$ cat config.mk
export PLATFORM = asap7
export DESIGN_NAME = systolic_feeder
export DESIGN_NICKNAME = d
export VERILOG_FILES = /design/src/rtl/systolic_feeder_pkg.sv /design/src/rtl/systolic_feeder_bank.sv /design/src/rtl/systolic_feeder.sv
export SDC_FILE = /design/constraint.sdc
export NUM_CORES = 2
export LEC_CHECK = 0
export CORE_MARGIN = 2
export CORE_UTILIZATION = 50
export CORNER = TC
export CTS_CLUSTER_SIZE = 8
export DETAILED_ROUTE_END_ITERATION = 10
export DONT_BUFFER_PORTS = 1
export PLACE_DENSITY_LB_ADDON = 0.12
export SYNTH_ARGS = -nofsm -noshare
export SYNTH_HDL_FRONTEND = slang
export SYNTH_SLANG_ARGS = --single-unit
$ cat constraint.sdc
# times in ps, capacitances in fF
create_clock -name clk_i -period 430 [get_ports clk_i]
set_input_delay 43 -clock clk_i [delete_from_list [all_inputs] [get_ports clk_i]]
set_output_delay 43 -clock clk_i [all_outputs]
set_load 2 [all_outputs]
$ cat src/rtl/systolic_feeder_pkg.sv
// Shared constants and state encoding for the systolic operand feeder.
package systolic_feeder_pkg;

  localparam int DATA_WIDTH_DEF = 32;
  localparam int N_DEF          = 4;
  localparam int STREAM_LEN     = 2 * N_DEF - 1;
  localparam int FLUSH_LEN      = N_DEF - 1;

  typedef enum logic [1:0] {
    ST_IDLE   = 2'd0,
    ST_STREAM = 2'd1,
    ST_FLUSH  = 2'd2,
    ST_DONE   = 2'd3
  } feeder_state_e;

endpackage

$ cat src/rtl/systolic_feeder_bank.sv
// NxN element store with one write port and N skewed read lanes.
// Lane i returns the element at skew k = step - i; COL_MAJOR selects mem[k][i] instead of mem[i][k].
module feeder_bank #(
  parameter int DATA_WIDTH = 32,
  parameter int N          = 4,
  parameter bit COL_MAJOR  = 1'b0
) (
  input  logic                    clk_i,
  input  logic                    rst_ni,
  input  logic                    wr_en_i,
  input  logic [1:0]              wr_row_i,
  input  logic [1:0]              wr_col_i,
  input  logic [DATA_WIDTH-1:0]   wr_data_i,
  input  logic [3:0]              step_i,
  output logic [N*DATA_WIDTH-1:0] rd_o
);

  logic [DATA_WIDTH-1:0] r_mem [N][N];

  always_ff @(posedge clk_i or negedge rst_ni) begin
    if (!rst_ni) begin
      for (int r = 0; r < N; r++) begin
        for (int c = 0; c < N; c++) begin
          r_mem[r][c] <= '0;
        end
      end
    end else if (wr_en_i) begin
      r_mem[wr_row_i][wr_col_i] <= wr_data_i;
    end
  end

  for (genvar i = 0; i < N; i++) begin : g_lane
    logic [3:0] w_k;
    logic       w_hit;
    assign w_k   = step_i - 4'(i);
    assign w_hit = (step_i >= 4'(i)) && (w_k < 4'(N));
    // Outside the diagonal band the lane carries zero padding.
    assign rd_o[i*DATA_WIDTH +: DATA_WIDTH] =
        !w_hit    ? '0 :
        COL_MAJOR ? r_mem[w_k[1:0]][i] : r_mem[i][w_k[1:0]];
  end

endmodule

$ cat src/rtl/systolic_feeder.sv
// Operand formatter for the 4x4 systolic multiplier: streams A rows and B columns
// diagonally skewed, then flushes and pulses done. All outputs are registered.
//
//   state     | meaning
//   ----------+-------------------------------------------------
//   ST_IDLE   | lanes zero, element writes accepted, wait start
//   ST_STREAM | step 0..2N-2, skewed A/B lanes emitted
//   ST_FLUSH  | N-1 zero cycles to drain the array
//   ST_DONE   | one cycle, done pulse, back to idle
module systolic_feeder
  import systolic_feeder_pkg::*;
#(
  parameter int DATA_WIDTH = DATA_WIDTH_DEF,
  parameter int N          = N_DEF
) (
  input  logic                    clk_i,
  input  logic                    rst_ni,
  input  logic                    wr_en_i,
  input  logic                    wr_sel_i,
  input  logic [1:0]              wr_row_i,
  input  logic [1:0]              wr_col_i,
  input  logic [DATA_WIDTH-1:0]   wr_data_i,
  input  logic                    start_i,
  output logic [N*DATA_WIDTH-1:0] left_o,
  output logic [N*DATA_WIDTH-1:0] up_o,
  output logic                    busy_o,
  output logic                    done_o
);

  feeder_state_e r_state, w_next_state;
  logic [3:0] r_step, w_next_step;
  logic [N*DATA_WIDTH-1:0] r_left, r_up, w_left, w_up;
  logic r_busy, r_done;
  logic w_wr_ok;

  // A write that coincides with an accepted start is dropped.
  assign w_wr_ok = wr_en_i && (r_state == ST_IDLE) && !start_i;

  feeder_bank #(.DATA_WIDTH(DATA_WIDTH), .N(N), .COL_MAJOR(1'b0)) u_bank_a (
    .clk_i     (clk_i),
    .rst_ni    (rst_ni),
    .wr_en_i   (w_wr_ok && !wr_sel_i),
    .wr_row_i  (wr_row_i),
    .wr_col_i  (wr_col_i),
    .wr_data_i (wr_data_i),
    .step_i    (r_step),
    .rd_o      (w_left)
  );

  feeder_bank #(.DATA_WIDTH(DATA_WIDTH), .N(N), .COL_MAJOR(1'b1)) u_bank_b (
    .clk_i     (clk_i),
    .rst_ni    (rst_ni),
    .wr_en_i   (w_wr_ok && wr_sel_i),
    .wr_row_i  (wr_row_i),
    .wr_col_i  (wr_col_i),
    .wr_data_i (wr_data_i),
    .step_i    (r_step),
    .rd_o      (w_up)
  );

  always_ff @(posedge clk_i or negedge rst_ni) begin
    if (!rst_ni) begin
      r_state <= ST_IDLE;
      r_step  <= '0;
    end else begin
      r_state <= w_next_state;
      r_step  <= w_next_step;
    end
  end

  always_comb begin
    w_next_state = r_state;
    w_next_step  = r_step;
    case (r_state)
      ST_IDLE: begin
        if (start_i) begin
          w_next_state = ST_STREAM;
          w_next_step  = '0;
        end
      end
      ST_STREAM: begin
        if (r_step == 4'(STREAM_LEN - 1)) begin
          w_next_state = ST_FLUSH;
          w_next_step  = '0;
        end else begin
          w_next_step = r_step + 4'd1;
        end
      end
      ST_FLUSH: begin
        if (r_step == 4'(FLUSH_LEN - 1)) begin
          w_next_state = ST_DONE;
          w_next_step  = '0;
        end else begin
          w_next_step = r_step + 4'd1;
        end
      end
      ST_DONE: begin
        w_next_state = ST_IDLE;
        w_next_step  = '0;
      end
      default: begin
        w_next_state = ST_IDLE;
        w_next_step  = '0;
      end
    endcase
  end

  // Outputs lag the state by one cycle so lane data and busy/done stay aligned.
  always_ff @(posedge clk_i or negedge rst_ni) begin
    if (!rst_ni) begin
      r_left <= '0;
      r_up   <= '0;
      r_busy <= 1'b0;
      r_done <= 1'b0;
    end else begin
      r_left <= (r_state == ST_STREAM) ? w_left : '0;
      r_up   <= (r_state == ST_STREAM) ? w_up : '0;
      r_busy <= (r_state == ST_STREAM) || (r_state == ST_FLUSH);
      r_done <= (r_state == ST_DONE);
    end
  end

  assign left_o = r_left;
  assign up_o   = r_up;
  assign busy_o = r_busy;
  assign done_o = r_done;

endmodule

==> flow_metrics.tcl <==
set metrics [dict create \
    status "finished, violations left" \
    violations "slew limit, setup timing" \
    drt-total-wl_um 24400 \
    synthTopCellsByArea "DFFASRHQNx1, AO21x1, OA211x2, INVx1, AND4x1" \
    htreeDepth 4 \
    synth_compound_area_share_pct 19.2 \
    coreArea_um2 1830 \
    peakVddDrop_uv 8780 \
    cp_max_fo 265 \
    crit_cells 11 \
    avgSynthCellArea_um2 0.139 \
    drive_gt1_share_pct 17.1 \
    hold_viol_final 0 \
    overflow 0 \
    port_buffers 0 \
    grt_pass1_vias 57200 \
    dr_wl_m4_um 3280 \
    area_growth_pct 13.9 \
    cp.required_ps 558 \
    critPathKind "input pin to async pin" \
    rows 158 \
    num-nets-final 7751 \
    max_freq_mhz 2210 \
    timing.rr.end "left_o[47]" \
    crit_arrival_ps 579 \
    multi_input_area_um2 329 \
    clkPwrFrac_pct 47.4 \
    final_cell_area_um2 1060 \
    dp_hpwl_um 13100 \
    synth_ff_type "DFFASRHQNx1" \
    path_buf_inv 11 \
    powerDensity_nw_per_um2 11600 \
    syn_inst 6673 \
    setup_viol 58 \
    initial_utilization_pct 50.6 \
    final.fill_count 9521 \
    cp_slowest_cell "BUFx24" \
    wl_m2_um 8310 \
    synth_common_cells "INVx1, DFFASRHQNx1, AO21x1" \
    drtIter0Drc 2227 \
    synth_fa_ha_area_share_pct 0 \
    cts.sink_count 1288 \
    dr.pass1.iters 5 \
    slew_violations 57 \
    rr_worst_depth 4 \
    dr.max_layer_used "M6" \
    dieArea_um2 2220 \
    synth_comb_area_leader "compound AO/OA/AOI/OAI gates" \
    ys_ff_latch 1288 \
    dieHeight_um 47.1 \
    fin_ws_ps -21.6 \
    r2r_setup_slack_ps 48 \
    clk_pin_slew_ps 11 \
    cts.root.buffer_cell "BUFx16f" \
    wl_m3_um 12200 \
    worst_pin_slew_ps 359 \
    vias 65900 \
    crit_path_start_kind "input pin" \
    reg2reg_from "r_step[1]" \
    place_area_um2 964 \
    tritoncts "built" \
    p_sw_share_pct 30.3 \
    grt_max_degree 280 \
    min_path_type "input pin to async pin" \
    antenna_cells 0 \
    synthArstFlopShare_pct 100 \
    grt_first_pass_wirelength_um 35500 \
    synth_top_area_cell "DFFASRHQNx1" \
    setup_tns_ps -683 \
    seq_power_share_pct 27.4 \
    worstSetupEndpointType "async pin" \
    period_share_pct 105 \
    yosys.area.top_type_share_pct 52.7 \
    relSlewSlack_pct -12.0 \
    io_pins 299 \
    synth_most_common_cell "INVx1" \
    track_usage_pct 12.7 \
    ff_latch_area_um2 488 \
    p_sw_mw 3.72 \
    syn_area_um2 927 \
    gp_congestion 0.556 \
    routedWlPerCell_um 3.00 \
    drcViolationCount 0 \
    synthSimpleGateAreaFrac_pct 16.2 \
    ctsLongestPathBuffers 3 \
    fin_crit_ps 452 \
    synth_xor_area_share_pct 0.0519 \
    pwr-share-comb_pct 25.1 \
    p_leak_nw 798 \
    rsz0062_at_grt "false" \
    crit_chain "BUFx2, BUFx2, BUFx2, BUFx2, BUFx2, BUFx24, BUFx24, BUFx24, BUFx3, BUFx24, BUFx24" \
    ys_types 29 \
    crit_family "buffers and inverters" \
    final_antenna_net_count 0 \
    vias_per_cell 8.12 \
    internal_power_mw 8.55 \
    clock_latency_ps 116 \
    yosys_warnings 1 \
    synth_seq_area_share_pct 52.7 \
    post_cts_resized 0 \
    cpPeakStageDelay_ps 63 \
    cts_buffers 178 \
    die_w_um 47.1 \
    maxCapViolations 0 \
    clock_skew_ps 13.7 \
]
[kinds of logic after synthesis]
family / Yosys count
AO/OA/AOI/OAI: 1806
XOR/XNOR: 3
buffers and inverters: 1975
flip-flops: 1288
other: 1
AND/OR/NAND/NOR: 1600
[layer usage]
metal | global-route usage, % | vias up
M7 | 0 | -
M6 | 0 | 0
M5 | 2.23 | 2
M4 | 3.92 | 533
M3 | 26.3 | 5323
M2 | 29.9 | 37300
M1 | - | 22700
[cell usage in the layout (no fill, tap or decap), drive strengths merged]
cell type  count
AND2           6
AND3         519
AND4         516
AND5           4
AO21        1030
AO22           1
BUF          433
CKINVDC        5
DFFASRHQN   1288
INV         1298
NAND2        529
NAND3         16
NOR2           6
OA21         261
OA211        513
OA31           1
OR2            1
OR3            3
TIEHI       1288
XNOR2          1
XOR2           2
[metrics by stage]
stage          cells  power [mW]  hold slack, ps  utilization, %  worst slack [ps]
2_1_floorplan   7960        6.00            21.8               -               167
3_3_place_gp    7852        6.33            23.2            52.6              41.4
3_5_place_dp    7852        6.35            23.0            52.6              28.3
4_1_cts         8100        12.2           0.946            57.3              70.9
5_1_grt         8117        12.6            6.28            57.6             0.548
6_report        8117        12.3            12.8            57.6             -21.6
[how the worst max path moves through the flow]
stage / startpoint / to
6_report: rst_ni / u_bank_b.r_mem[309]
5_1_grt: rst_ni / u_bank_b.r_mem[434]
4_1_cts: r_state[0] / u_bank_a.r_mem[454]
3_5_place_dp: rst_ni / u_bank_b.r_mem[44]
3_3_place_gp: rst_ni / up_o[79]
2_1_floorplan: r_state[1] / u_bank_b.r_mem[139]
[sequential cells by signal, indices dropped and copies added (netlist names)]
| register | count |
|---|---|
| up_o | 128 |
| u_bank_a.r_mem | 512 |
| done_o | 1 |
| busy_o | 1 |
| u_bank_b.r_mem | 512 |
| left_o | 128 |
| r_state | 2 |
| r_step | 4 |
[power by group through the flow]
| stage | clock network, mW | logic [mW] | registers, mW |
|---|---|---|---|
| 3_3_place_gp | 0 | 2.92 | 3.41 |
| 2_1_floorplan | 0 | 2.65 | 3.35 |
| 4_1_cts | 5.84 | 3.04 | 3.37 |
| 5_1_grt | 5.98 | 3.23 | 3.39 |
| 3_5_place_dp | 0 | 2.94 | 3.41 |
| 6_report | 5.82 | 3.08 | 3.36 |
[timing repair]
action                                  CTS  global route
endpoints found under the hold margin  1490             0
setup buffers                             0             3
hold buffers                             57             0
setup endpoints to repair                 0           451
[area by class of cell]
class,instances,area share [%]
timing repair buffer,251,3.04
clock inverter,9,0.262
sequential,1288,46.2
tie,1288,5.34
inverter,1294,5.37
clock buffer,182,7.53
tap,396,1.09
multi-input combinational,3409,31.1
[worst register-to-register path, stage delays in order, from the launching register on]
cell         delay (ps)
DFFASRHQNx1         110
BUFx24               60
NAND2x1             132
OA211x2              35
OA21x2               24
No activity file was read; power rests on OpenSTA's default activity.
